$ cat config.mk
export PLATFORM = asap7
export DESIGN_NAME = spi_fpu_framer
export DESIGN_NICKNAME = d
export VERILOG_FILES = /design/src/rtl/spi_fpu_framer_pkg.sv /design/src/rtl/spi_fpu_framer_serializer.sv /design/src/rtl/spi_fpu_framer.sv
export SDC_FILE = /design/constraint.sdc
export NUM_CORES = 1
export LEC_CHECK = 0
export BUFFER_PORTS_ARGS = -buffer_cell BUFx2_ASAP7_75t_R
export CORE_UTILIZATION = 50
export CORNER = BC
export CTS_BUF_LIST = BUFx4_ASAP7_75t_R BUFx8_ASAP7_75t_R
export DETAILED_ROUTE_END_ITERATION = 8
export PLACE_DENSITY = 0.85
export SETUP_SLACK_MARGIN = 5.0
export SLEW_MARGIN = 0
export SYNTH_ARGS = -nofsm -noshare
export SYNTH_HDL_FRONTEND = slang
export SYNTH_HIERARCHICAL = 1
export SYNTH_MINIMUM_KEEP_SIZE = 0
export SYNTH_SLANG_ARGS = --single-unit
$ cat constraint.sdc
# times in ps, capacitances in fF
create_clock -name clock -period 280 [get_ports clock]
set_input_delay 42 -clock clock [delete_from_list [all_inputs] [get_ports clock]]
set_output_delay 42 -clock clock [all_outputs]
set_load 2 [all_outputs]
$ cat src/rtl/spi_fpu_framer_pkg.sv
// Shared definitions for the SPI-to-FPU command framer: state encoding,
// opcode byte layout, response length and the FPU operation codes.
package spi_fpu_pkg;

  typedef enum logic [2:0] {
    ST_IDLE    = 3'd0,
    ST_OPERAND = 3'd1,
    ST_ISSUE   = 3'd2,
    ST_WAIT    = 3'd3,
    ST_RESP    = 3'd4,
    ST_SKIP    = 3'd5,
    ST_DRAIN   = 3'd6
  } state_t;

  localparam int         OP_MSB     = 3;
  localparam int         UNARY_BIT  = 4;
  localparam logic [7:0] RSVD_MASK  = 8'hE0;
  localparam int         RESP_BYTES = 5;

  localparam logic [3:0] OP_ADD  = 4'h0;
  localparam logic [3:0] OP_SUB  = 4'h1;
  localparam logic [3:0] OP_MUL  = 4'h2;
  localparam logic [3:0] OP_SQRT = 4'h3;
  localparam logic [3:0] OP_DIV  = 4'h4;

  function automatic logic rsvd_ok(input logic [7:0] op_byte);
    return (op_byte & RSVD_MASK) == 8'h00;
  endfunction

endpackage

$ cat src/rtl/spi_fpu_framer_serializer.sv
// Holds one FPU response (status byte plus result word) and emits it
// MSB-first over a valid/ready byte handshake; flush drops the remainder.
module fpu_word_serializer
  import spi_fpu_pkg::*;
#(
  parameter int OPERAND_WIDTH = 32,
  parameter int FLAG_WIDTH    = 5
) (
  input  logic                     clock,
  input  logic                     reset,
  input  logic                     load,
  input  logic                     flush,
  input  logic [OPERAND_WIDTH-1:0] result,
  input  logic [FLAG_WIDTH-1:0]    flags,
  input  logic                     out_ready,
  output logic                     out_valid,
  output logic [7:0]               out_data,
  output logic                     out_last
);

  localparam int NB = OPERAND_WIDTH / 8 + 1;
  localparam int IW = (NB > 1) ? $clog2(NB) : 1;
  localparam logic [IW-1:0] LAST_IDX = IW'(NB - 1);

  logic [8*NB-1:0] shift_r;
  logic [IW-1:0]   idx_r;
  logic            valid_r;

  // Response shift register; the head byte is always the one on offer.
  always_ff @(posedge clock or negedge reset) begin
    if (!reset) begin
      shift_r <= '0;
      idx_r   <= '0;
      valid_r <= 1'b0;
    end else if (flush) begin
      idx_r   <= '0;
      valid_r <= 1'b0;
    end else if (load) begin
      shift_r <= {8'(flags), result};
      idx_r   <= '0;
      valid_r <= 1'b1;
    end else if (valid_r && out_ready) begin
      if (idx_r == LAST_IDX) begin
        valid_r <= 1'b0;
      end else begin
        shift_r <= shift_r << 4'd8;
        idx_r   <= idx_r + 1'b1;
      end
    end
  end

  assign out_valid = valid_r;
  assign out_data  = shift_r[8*NB-1 -: 8];
  assign out_last  = (idx_r == LAST_IDX);

endmodule

$ cat src/rtl/spi_fpu_framer.sv
// Frames SPI bytes into one FPU request (opcode, A, optional B) and returns
// the status/result bytes; chip-select release aborts a partial frame.
module spi_fpu_framer
  import spi_fpu_pkg::*;
#(
  parameter int OPERAND_WIDTH = 32,
  parameter int FLAG_WIDTH    = 5
) (
  input  logic                     clock,
  input  logic                     reset,
  input  logic                     in_data_valid,
  input  logic [7:0]               in_data,
  input  logic                     active,
  output logic                     out_data_valid,
  output logic [7:0]               out_data,
  input  logic                     out_data_ready,
  output logic                     fpu_valid,
  input  logic                     fpu_ready,
  output logic [3:0]               fpu_opcode,
  output logic [OPERAND_WIDTH-1:0] fpu_a,
  output logic [OPERAND_WIDTH-1:0] fpu_b,
  input  logic                     fpu_result_valid,
  input  logic [OPERAND_WIDTH-1:0] fpu_result,
  input  logic [FLAG_WIDTH-1:0]    fpu_flags,
  output logic                     busy,
  output logic                     frame_error
);

  localparam int NBW = OPERAND_WIDTH / 8;
  localparam int CW  = $clog2(2 * NBW);
  localparam logic [CW-1:0] LAST_A = CW'(NBW - 1);
  localparam logic [CW-1:0] LAST_B = CW'(2 * NBW - 1);

  state_t                   state_r;
  logic [CW-1:0]            cnt_r;
  logic [3:0]               opcode_r;
  logic                     unary_r;
  logic [OPERAND_WIDTH-1:0] a_r;
  logic [OPERAND_WIDTH-1:0] b_r;
  logic                     fpu_valid_r;
  logic                     busy_r;
  logic                     frame_error_r;
  logic                     active_d_r;
  logic                     fall_s;
  logic                     load_s;
  logic                     flush_s;
  logic                     ser_valid_s;
  logic                     ser_last_s;

  assign fall_s = active_d_r & ~active;

  // Serializer control: load on the result pulse, flush on abort mid-response.
  always_comb begin
    load_s  = 1'b0;
    flush_s = 1'b0;
    if (state_r == ST_WAIT) begin
      load_s = fpu_result_valid && !fall_s;
    end else if (state_r == ST_RESP) begin
      flush_s = fall_s;
    end else begin
      load_s  = 1'b0;
      flush_s = 1'b0;
    end
  end

  // Frame state machine with registered request, busy and error outputs.
  always_ff @(posedge clock or negedge reset) begin
    if (!reset) begin
      state_r       <= ST_IDLE;
      cnt_r         <= '0;
      opcode_r      <= 4'h0;
      unary_r       <= 1'b0;
      a_r           <= '0;
      b_r           <= '0;
      fpu_valid_r   <= 1'b0;
      busy_r        <= 1'b0;
      frame_error_r <= 1'b0;
      active_d_r    <= 1'b0;
    end else begin
      active_d_r    <= active;
      frame_error_r <= 1'b0;
      case (state_r)
        ST_IDLE: begin
          if (in_data_valid && !fall_s) begin
            busy_r <= 1'b1;
            if (rsvd_ok(in_data)) begin
              state_r  <= ST_OPERAND;
              opcode_r <= in_data[OP_MSB:0];
              unary_r  <= in_data[UNARY_BIT];
              cnt_r    <= '0;
              a_r      <= '0;
              b_r      <= '0;
            end else begin
              state_r       <= ST_SKIP;
              frame_error_r <= 1'b1;
            end
          end
        end
        ST_OPERAND: begin
          if (fall_s) begin
            state_r       <= ST_IDLE;
            busy_r        <= 1'b0;
            frame_error_r <= 1'b1;
          end else if (in_data_valid) begin
            if (cnt_r <= LAST_A) begin
              a_r <= (a_r << 4'd8) | OPERAND_WIDTH'(in_data);
            end else begin
              b_r <= (b_r << 4'd8) | OPERAND_WIDTH'(in_data);
            end
            if ((unary_r && cnt_r == LAST_A) || cnt_r == LAST_B) begin
              state_r     <= ST_ISSUE;
              fpu_valid_r <= 1'b1;
            end else begin
              cnt_r <= cnt_r + 1'b1;
            end
          end
        end
        ST_ISSUE: begin
          if (fall_s) begin
            fpu_valid_r <= 1'b0;
            if (fpu_ready) begin
              state_r <= ST_DRAIN;
            end else begin
              state_r       <= ST_IDLE;
              busy_r        <= 1'b0;
              frame_error_r <= 1'b1;
            end
          end else if (fpu_ready) begin
            state_r     <= ST_WAIT;
            fpu_valid_r <= 1'b0;
          end
        end
        ST_WAIT: begin
          // A result coinciding with the abort is simply discarded.
          if (fall_s) begin
            if (fpu_result_valid) begin
              state_r <= ST_IDLE;
              busy_r  <= 1'b0;
            end else begin
              state_r <= ST_DRAIN;
            end
          end else if (fpu_result_valid) begin
            state_r <= ST_RESP;
          end
        end
        ST_RESP: begin
          if (fall_s || (ser_valid_s && out_data_ready && ser_last_s)) begin
            state_r <= ST_IDLE;
            busy_r  <= 1'b0;
          end
        end
        ST_SKIP: begin
          if (!active) begin
            state_r <= ST_IDLE;
            busy_r  <= 1'b0;
          end
        end
        ST_DRAIN: begin
          if (fpu_result_valid) begin
            state_r <= ST_IDLE;
            busy_r  <= 1'b0;
          end
        end
        default: begin
          state_r     <= ST_IDLE;
          busy_r      <= 1'b0;
          fpu_valid_r <= 1'b0;
        end
      endcase
    end
  end

  fpu_word_serializer #(
    .OPERAND_WIDTH(OPERAND_WIDTH),
    .FLAG_WIDTH   (FLAG_WIDTH)
  ) u_serializer (
    .clock    (clock),
    .reset    (reset),
    .load     (load_s),
    .flush    (flush_s),
    .result   (fpu_result),
    .flags    (fpu_flags),
    .out_ready(out_data_ready),
    .out_valid(ser_valid_s),
    .out_data (out_data),
    .out_last (ser_last_s)
  );

  assign out_data_valid = ser_valid_s;
  assign fpu_valid      = fpu_valid_r;
  assign fpu_opcode     = opcode_r;
  assign fpu_a          = a_r;
  assign fpu_b          = b_r;
  assign busy           = busy_r;
  assign frame_error    = frame_error_r;

endmodule
==> summary.txt, run 1 <==
Via Count - 6,441
Crit Path Max Fanout - 32
IO Count - 132
area of the core - 176.5 um^2
hold crit path type - in2reg
cell area power density - 28,980 nW/um^2
MaxCap Viol Count - 0
post-synth cell types - 37
global-route wire length before repair - 2912 um
share of total power in combinational logic - 38.3%
Clock Power Share - 19.1%
Wirelength per Cell - 1.908 um
#FFs+latches synth - 123
area delta synth->final - 24.74%
Chip Height - 15.38 um
placed cells - 891
Initial Util - 50.72%
fmax - 4086 MHz
WL M4 - 175 um
clock latency on the worst-skew pair - 57 ps
Layout Nets - 908
Root Driver - BUFx4
startpoint type of the worst setup path - flip-flop
Setup-failing EPs final - 0
register share of total power - 42.5%
Synth async-reset ratio - 100.0%
layout cell share with drive strength beyond 1 - 29.46%
M2 Wirelength - 632 um
post-layout min period - 244.7 ps
RSZ-0062 raised after global routing - false
Worst-path clk slew - 13 ps
Crit path arrival time - 287 ps
syn avg cell area - 0.1565 um^2
Sink Count - 123
HPWL after detailed placement - 1286 um
CP max-delay cell - DFFASRHQNx1
WS Path Type - reg2reg
CTS H-tree depth - 4
Fill cells - 874
site row count - 49
max-slew violation count - 0
top cell type's share of synthesized area - 52.09%
DRC Markers - 0
top post-synthesis cells by area - DFFASRHQNx1 52%, OAI21x1 6.8%, AOI221x1 6.6%, INVx1 5.0%, OR3x1 4.9%
Worst R2R Path Depth - 5
Die ar. - 236.5 um^2
Port-buffer cells - 131
largest net degree at the start of global routing - 50
Tcrit/Tclk final - 87.41%
Max Root-Sink Buffers - 2
YS warnings - 33
placer congestion estimate - 0.5608
GRT Overall Usage - 9.695%
Max Clock Skew - 3.292 ps
Mapped Area - 89.51 um^2
worst relative slew slack - 57.27%
antenna fix cells - 0
starting DRC count in detailed routing - 266
grt ovf - 0
Inserted Clock Buffers - 17
antenna-violating nets left - 0
Resize count post-CTS - 0
worst-path cell chain - NAND2x1, OR3x1, AO21x2, OR3x4, OAI21x1
CTS tree - built
Chip Width - 15.38 um
CP endpoint kind - flip-flop
postcts setup bufs - 0
DRT Pass-1 Iters - 3
peak supply drop - 8.059 mV
DRT Wirelength - 1845 um
P_leak - 48.42 nW
vias per cell - 6.661
worst hold path depth - 2
Setup TNS - 0 ps
final hold vios - 0
sequential area share after synthesis - 52.09%
final non-filler cell total - 967
Sw Share - 39.62%
largest area contributor in the netlist - DFFASRHQNx1
Max stage delay on crit path - 67 ps
Pint - 0.001954 W
M3 WL post-DR - 938 um
WP data required - 322 ps
Primary FF master, synth - DFFASRHQNx1
number of global-route vias before repair - 5,926
pin slew with the least headroom to its limit - 136.7 ps
status - finished, final reports clean
Sw Pwr - 0.001282 W
Cells after Synth - 572
==> through the flow <==
| step | worst slack (ps) | utilization, % | power (W) | area [um^2] | hold WS (ps) |
|---|---|---|---|---|---|
| after floorplan | 53.54 | - | 0.002326 | 94.80 | 25.10 |
| after global placement | 38.88 | 58.63 | 0.002590 | 103.5 | 37.94 |
| after detailed placement | 38.43 | 58.63 | 0.002611 | 103.5 | 38.12 |
| after CTS | 38.66 | 63.15 | 0.003237 | 111.4 | 0.005093 |
| after global routing | 31.91 | 63.27 | 0.003345 | 111.7 | 0.3808 |
| final | 35.25 | 63.27 | 0.003235 | 111.7 | 3.164 |
==> power by group through the flow <==
stage               Clock [W]  Sequential (W)  Combinational [W]
floorplan                   0         0.00133           0.000994
global placement            0         0.00138            0.00121
detailed placement          0         0.00139            0.00122
CTS                  0.000624         0.00137            0.00124
global route         0.000648         0.00140            0.00130
finish               0.000619         0.00138            0.00124
==> state kept, by name, indices dropped and copies added (netlist names) <==
register                flops
u_serializer/shift_r       40
fpu_a                      32
fpu_b                      32
fpu_opcode                  4
cnt_r                       3
state_r                     3
u_serializer/idx_r          3
active_d_r                  1
busy                        1
fpu_valid                   1
frame_error                 1
u_serializer/out_valid      1
unary_r                     1
==> critical path: cells and delay by family (launching register included) <==
| kind | cells | cell delay [ps] |
|---|---|---|
| AOI/OAI and AO/OA | 2 | 55 |
| DFF | 1 | 67 |
| and+or+nand+nor | 3 | 95 |
==> kinds of logic (layout without fill, tap and decap cells) <==
kind of cell | Yosys count | count (layout) | share of synthesized area [%]
buf+inv | 147 | 323 | 10.80
compound gates | 145 | 145 | 21.01
xor+xnor | 1 | 1 | 0.1792
flops | 123 | 123 | 52.09
simple gates | 154 | 154 | 15.82
other cells | 2 | 123 | 0.09774
==> placed cells by master (no fill, tap or decap), types with 5 or more instances in the layout <==
cell type,count
DFFASRHQNx1,123
NAND2x1,9
OR4x1,5
AO32x1,11
AO21x2,10
BUFx2,174
AOI221x1,29
BUFx6f,5
OAI21x1,52
AO21x1,23
AND4x1,6
NOR2x1,42
INVx5,6
INVx1,103
OA21x2,5
TIEHIx1,123
AOI21x1,5
BUFx8,16
BUFx3,7
AND3x1,25
OR3x1,50
==> area by class of cell <==
type	count	area, um^2	share of cell area [%]
Timing Repair Buffer	186	14.03	12.56
Tie cell	123	5.380	4.818
Tap cell	98	2.858	2.559
Clock inverter	14	1.983	1.776
Sequential cell	123	46.63	41.76
Clock buffer	18	3.003	2.690
Multi-Input combinational cell	300	33.13	29.67
Inverter	105	4.651	4.166
==> metal layers <==
metal | part of all wire [%] | track usage, %
M2 | 34 | 21.44
M3 | 51 | 19.60
M4 | 9.5 | 2.862
M5 | 5.4 | 3.702
M6 | 0 | 0
M7 | 0 | 0
==> worst paths after layout <==
kind | start | endpoint | slack (ps)
worst max-delay path | state_r[1]$_DFFE_PN0P_ | fpu_a[8]$_DFFE_PN0P_ | 35
max in group asynchronous | reset | fpu_a[7]$_DFFE_PN0P_ | 186
min in group asynchronous | reset | u_serializer/shift_r[34]$_DFFE_PN0P_ | 5
worst min register to register | fpu_a[26]$_DFFE_PN0P_ | fpu_a[26]$_DFFE_PN0P_ | 38
worst max register to register | state_r[1]$_DFFE_PN0P_ | fpu_a[8]$_DFFE_PN0P_ | 35
worst min-delay path | fpu_result[7] | u_serializer/shift_r[7]$_DFFE_PN0P_ | 3
==> synthesized netlist by cell type, types with 5 or more instances <==
library cell,count
INVx1,103
NAND2x1,9
NOR2x1,42
BUFx3,7
BUFx6f,19
OR4x1,5
AOI21x1,5
AND4x1,6
DFFASRHQNx1,123
AND3x1,25
OAI21x1,52
AO32x1,11
OR3x1,50
BUFx2,12
AOI221x1,29
AO21x1,23
AO21x2,10
OA21x2,5
==> timing repair <==
action,CTS,global route
hold buffers,41,3
setup endpoints to repair,0,0
endpoints found under the hold margin,40,6
Power figures use the tool's default switching activity.
==> inputs of run 2 (changes only) <==
CELL_PAD_IN_SITES_DETAIL_PLACEMENT = 1   (was not set)
CELL_PAD_IN_SITES_GLOBAL_PLACEMENT = 1   (was not set)
CORE_UTILIZATION = 47   (was 50)
PLACE_DENSITY = 0.95   (was 0.85)
==> run 2 against run 1 <==
Clock-buffer cell count down 1; combinational power about the same; worst setup slack worse by 1.6 ps; sequential cell count unchanged; final cell count up 0.52%; sequential share of layout area about the same; global-route usage up 0.69 points; critical path depth unchanged.
==> summary.txt, run 2 (synthesis gave the netlist of run 1 again) <==
starting DRC count in detailed routing - 213
Buf/Inv on CP - 0
antenna fix cells - 0
grt M3 use - 22.64%
GRT Overall Usage - 10.38%
M2 Usage GRT - 21.46%
cell family with most CP delay - simple AND/OR/NAND/NOR gates
area of the core - 185.9 um^2
Setup-failing EPs final - 0
pin slew with the least headroom to its limit - 134.7 ps
commonest non-fill, non-tap cell in the layout - BUFx2
Wirelength per Cell - 2.175 um
MaxCap Viol Count - 0
Worst R2R Path Depth - 5
site row count - 50
Crit Path Max Fanout - 32
Max stage delay on crit path - 67 ps
global-route wire length before repair - 3273 um
M2 Wirelength - 706 um
Fill cells - 1,348
Initial Util - 48.15%
Chip Height - 15.80 um
Max Clock Skew - 4.793 ps
Multi-input gate area - 33.13 um^2
register share of total power - 42.6%
grt ovf - 0
CP endpoint kind - flip-flop
worst relative slew slack - 57.90%
CTS H-tree depth - 4
register area - 46.63 um^2
Clock Power Share - 18.8%
Pint - 0.001946 W
DRC Markers - 0
Layout Nets - 911
antenna-violating nets left - 0
post-layout min period - 246.3 ps
total power - 0.003248 W
vias per cell - 6.731
Setup TNS - 0 ps
CTS tree - built
Via Count - 6,543
Resize count post-CTS - 0
status - finished, final reports clean
Worst-path clk slew - 14 ps
worst-path cell chain - NAND2x1, OR3x1, AO21x2, OR3x4, OAI21x1
placer congestion estimate - 0.5588
HPWL after detailed placement - 1437 um
largest register by flop count - u_serializer/shift_r
IO Count - 132
Die ar. - 249.6 um^2
largest net degree at the start of global routing - 46
Sw Share - 40.09%
Max Root-Sink Buffers - 2
layout cell share with drive strength beyond 1 - 29.70%
startpoint type of the worst setup path - flip-flop
Crit path depth - 5
final hold vios - 0
WP data required - 321 ps
fmax - 4059 MHz
area delta synth->final - 24.69%
Inserted Clock Buffers - 17
Crit path arrival time - 287 ps
Sw Pwr - 0.001302 W
DRT Pass-1 Iters - 3
Sink Count - 123
CP max-delay cell - DFFASRHQNx1
Root Driver - BUFx4
DRT Wirelength - 2114 um
number of global-route vias before repair - 6,297
max-slew violation count - 0
layer with the highest usage - M3
postcts setup bufs - 0
share of total power in combinational logic - 38.6%
Hold-fix buffers, CTS - 42
M3 WL post-DR - 1124 um
max reg flops - 40
most frequent cells in the layout - 175 x BUFx2, 123 x DFFASRHQNx1, 123 x TIEHIx1, 103 x INVx1, 52 x OAI21x1
Chip Width - 15.80 um
WL M4 - 168 um
M4 usage - 2.878%
hold crit path type - in2async
peak supply drop - 6.399 mV
cell area power density - 29,100 nW/um^2
WS Path Type - reg2reg
Port-buffer cells - 131
P_leak - 48.33 nW
Tcrit/Tclk final - 87.98%
clock latency on the worst-skew pair - 58 ps
RSZ-0062 raised after global routing - false
[run 2: changes by cell type in the layout (fill, tap and decap cells not counted), moves of 2 or more]
cell   delta
BUFx3     +3
INVx4     -3
INVx2     +2
INVx5     +2
[run 2: worst reg2reg max path, delay by kind of cell (launching register included)]
kind	cells	stage delay (ps)
AND/OR/NAND/NOR	3	104
AO/OA/AOI/OAI	2	58
flip-flops	1	67
[run 2: per-stage QoR]
step | cells | utilization (%) | hold slack [ps] | instance area [um^2] | worst slack, ps
final | 972 | 60.04 | 1.454 | 111.6 | 33.66
after global routing | 972 | 60.04 | 2.224 | 111.6 | 27.96
after CTS | 969 | 59.92 | 0.03740 | 111.4 | 35.80
after detailed placement | 895 | 55.75 | 38.30 | 103.6 | 35.95
after global placement | 895 | 55.75 | 38.08 | 103.6 | 38.18
after floorplan | 693 | - | 25.10 | 94.80 | 53.54
[run 2: area by class of cell]
type | count | area share [%]
Tie cell | 123 | 4.820
Sequential cell | 123 | 41.78
Timing Repair Buffer | 189 | 12.74
Tap cell | 100 | 2.613
Clock buffer | 17 | 2.600
Inverter | 105 | 4.167
Clock inverter | 15 | 1.607
Multi-Input combinational cell | 300 | 29.68
[run 2: path summary, 6_finish.rpt]
| path | startpoint | endpoint | slack, ps |
|---|---|---|---|
| setup / recovery | state_r[1]$_DFFE_PN0P_ | fpu_b[12]$_DFFE_PN0P_ | 34 |
| hold / removal | reset | fpu_valid$_DFFE_PN0P_ | 1 |
| setup reg to reg | state_r[1]$_DFFE_PN0P_ | fpu_b[12]$_DFFE_PN0P_ | 34 |
| hold reg to reg | fpu_b[29]$_DFFE_PN0P_ | fpu_b[29]$_DFFE_PN0P_ | 38 |
| max in group asynchronous | reset | fpu_b[9]$_DFFE_PN0P_ | 184 |
| min in group clock | out_data_ready | u_serializer/out_valid$_DFFE_PN0P_ | 6 |
[run 2: layer usage]
layer | part of all wire (%) | up-vias
M1 | - | 2371
M2 | 33 | 3610
M3 | 53 | 442
M4 | 7.9 | 120
M5 | 5.4 | 0
M6 | 0 | 0
M7 | 0 | -
[run 2: power groups by stage]
| stage | Combinational, W | Clock [W] | Sequential [W] |
|---|---|---|---|
| 2_1_floorplan | 0.000994 | 0 | 0.00133 |
| 3_3_place_gp | 0.00121 | 0 | 0.00138 |
| 3_5_place_dp | 0.00123 | 0 | 0.00139 |
| 4_1_cts | 0.00125 | 0.000613 | 0.00138 |
| 5_1_grt | 0.00132 | 0.000635 | 0.00140 |
| 6_report | 0.00125 | 0.000610 | 0.00138 |
==> inputs of run 3 (changes only) <==
CORE_UTILIZATION = 25   (was 47)
PLACE_DENSITY = 0.62   (was 0.95)
==> run 3 against run 2 <==
Clock-buffer cell count is 1 higher; sequential power hardly changed; first-iteration DRC count decreased by 36%; die area up 75%; global-route usage decreased by 4.4 points; clock power grew 2%; sequential cell count stayed put; sequential share of layout area is 0.45 points lower; total power decreased by 0.27%.
==> summary.txt, run 3 (synthesis gave the netlist of run 1 again) <==
status - finished, final reports clean
Worst R2R Path Depth - 5
Port-buffer cells - 131
design area - 112.8 um^2
GRT Overall Usage - 6.032%
Layout Nets - 911
Initial Util - 25.49%
commonest non-fill, non-tap cell in the layout - BUFx2
Sw Pwr - 0.001284 W
fin worst setup slack - 32.95 ps
Worst-path clk slew - 14 ps
Via Count - 6,347
Chip Width - 20.92 um
Worst Setup SP - state_r[1]$_DFFE_PN0P_
max-slew violation count - 0
largest net degree at the start of global routing - 51
DRC Markers - 0
area post-placement - 104.8 um^2
largest register by flop count - u_serializer/shift_r
CTS tree - built
placer congestion estimate - 0.5281
worst hold path depth - 3
Root Driver - BUFx4
Max Root-Sink Buffers - 2
vias per cell - 6.284
number of global-route vias before repair - 6,129
pre-CTS setup slack - 32.80 ps
CP max-delay cell - DFFASRHQNx1
DRT Pass-1 Iters - 3
cell family with most CP delay - simple AND/OR/NAND/NOR gates
register share of total power - 42.2%
area delta synth->final - 26.06%
final hold slack - 6.686 ps
area of the core - 351.1 um^2
worst-path cell chain - NAND2x1, OR3x1, AO21x2, OR3x4, OAI21x1
Chip Height - 20.92 um
site row count - 69
pin slew with the least headroom to its limit - 165.4 ps
share of total power in combinational logic - 38.5%
Die ar. - 437.7 um^2
Inserted Clock Buffers - 17
post-layout min period - 247.1 ps
layout cell share with drive strength beyond 1 - 29.70%
internal reg-to-reg setup slack - 33 ps
startpoint type of the worst setup path - flip-flop
Max Clock Skew - 4.419 ps
Crit Path Max Fanout - 32
reg-to-reg endpoint - fpu_a[9]$_DFFE_PN0P_
M3 WL post-DR - 1013 um
max reg flops - 40
antenna fix cells - 0
most frequent cells in the layout - 175 x BUFx2, 123 x DFFASRHQNx1, 123 x TIEHIx1, 103 x INVx1, 52 x OAI21x1
clock latency on the worst-skew pair - 58 ps
peak supply drop - 5.928 mV
IO Count - 132
WP data required - 322 ps
antenna-violating nets left - 0
postcts setup bufs - 0
Crit path depth - 5
final hold vios - 0
Tcrit/Tclk final - 88.23%
WL M4 - 149 um
Sink Count - 123
Reg2Reg Launch Point - state_r[1]$_DFFE_PN0P_
cell area power density - 28,710 nW/um^2
Wirelength per Cell - 2.105 um
starting DRC count in detailed routing - 136
Crit path arrival time - 289 ps
RSZ-0062 raised after global routing - false
grt ovf - 0
Sw Share - 39.64%
Clock Power Share - 19.2%
HPWL after detailed placement - 1535 um
Pint - 0.001955 W
global-route wire length before repair - 3310 um
P_leak - 48.62 nW
MaxCap Viol Count - 0
hold crit path type - in2reg
Setup-failing EPs final - 0
Max stage delay on crit path - 68 ps
fmax - 4048 MHz
CTS H-tree depth - 4
CP endpoint kind - flip-flop
M2 Wirelength - 863 um
WS Path Type - reg2reg
Critical path destination - fpu_a[9]$_DFFE_PN0P_
Buf/Inv on CP - 0
DRT Wirelength - 2126 um
worst relative slew slack - 48.32%
Setup TNS - 0 ps
==> run 3: worst min path at each step <==
stage,slack [ps],end,startpoint
after floorplan,25,active_d_r$_DFF_PN0_,reset
after global placement,38,fpu_b[24]$_DFFE_PN0P_,fpu_b[24]$_DFFE_PN0P_
after detailed placement,38,fpu_b[27]$_DFFE_PN0P_,fpu_b[27]$_DFFE_PN0P_
after CTS,1,u_serializer/out_valid$_DFFE_PN0P_,out_data_ready
after global routing,3,u_serializer/out_valid$_DFFE_PN0P_,out_data_ready
final,7,u_serializer/out_valid$_DFFE_PN0P_,out_data_ready
==> run 3: what timing repair did <==
action                    4_1_cts  5_1_grt
hold endpoints to repair       45        0
resized for setup               0        0
hold buffers                   45        0
==> run 3: layout make-up <==
class / instances / area, um^2
clock buffers: 18 / 3.003
clock inverters: 14 / 1.750
fillers: 1928 / 238.3
inverters: 105 / 4.651
multi-input cells: 300 / 33.13
flip-flops and latches: 123 / 46.63
well taps: 138 / 4.024
tie cells: 123 / 5.380
repair buffers: 189 / 14.27
==> run 3: tightest hold or removal path, stage by stage <==
cell and delay [ps]:
BUFx2 13, AO21x1 14, AOI21x1 7
==> run 3: metal layers <==
layer	share of wire (%)	vias up	global-route usage (%)
M1	-	2371	-
M2	41	3577	13.65
M3	48	296	11.84
M4	7.0	103	1.930
M5	4.8	0	2.179
M6	0	0	0
M7	0	-	0
==> run 3: power by group through the flow <==
stage               Clock, W  Combinational [W]  Sequential [W]
finish              0.000622            0.00125         0.00137
CTS                 0.000635            0.00127         0.00137
global route        0.000655            0.00133         0.00139
global placement           0            0.00124         0.00138
floorplan                  0           0.000994         0.00133
detailed placement         0            0.00125         0.00139
==> run 3: through the flow <==
stage	util (%)	total power (W)	instances
after floorplan	-	0.002326	693
after global placement	29.85	0.002628	933
after detailed placement	29.85	0.002639	933
after CTS	32.14	0.003276	1010
after global routing	32.14	0.003376	1010
final	32.14	0.003239	1010
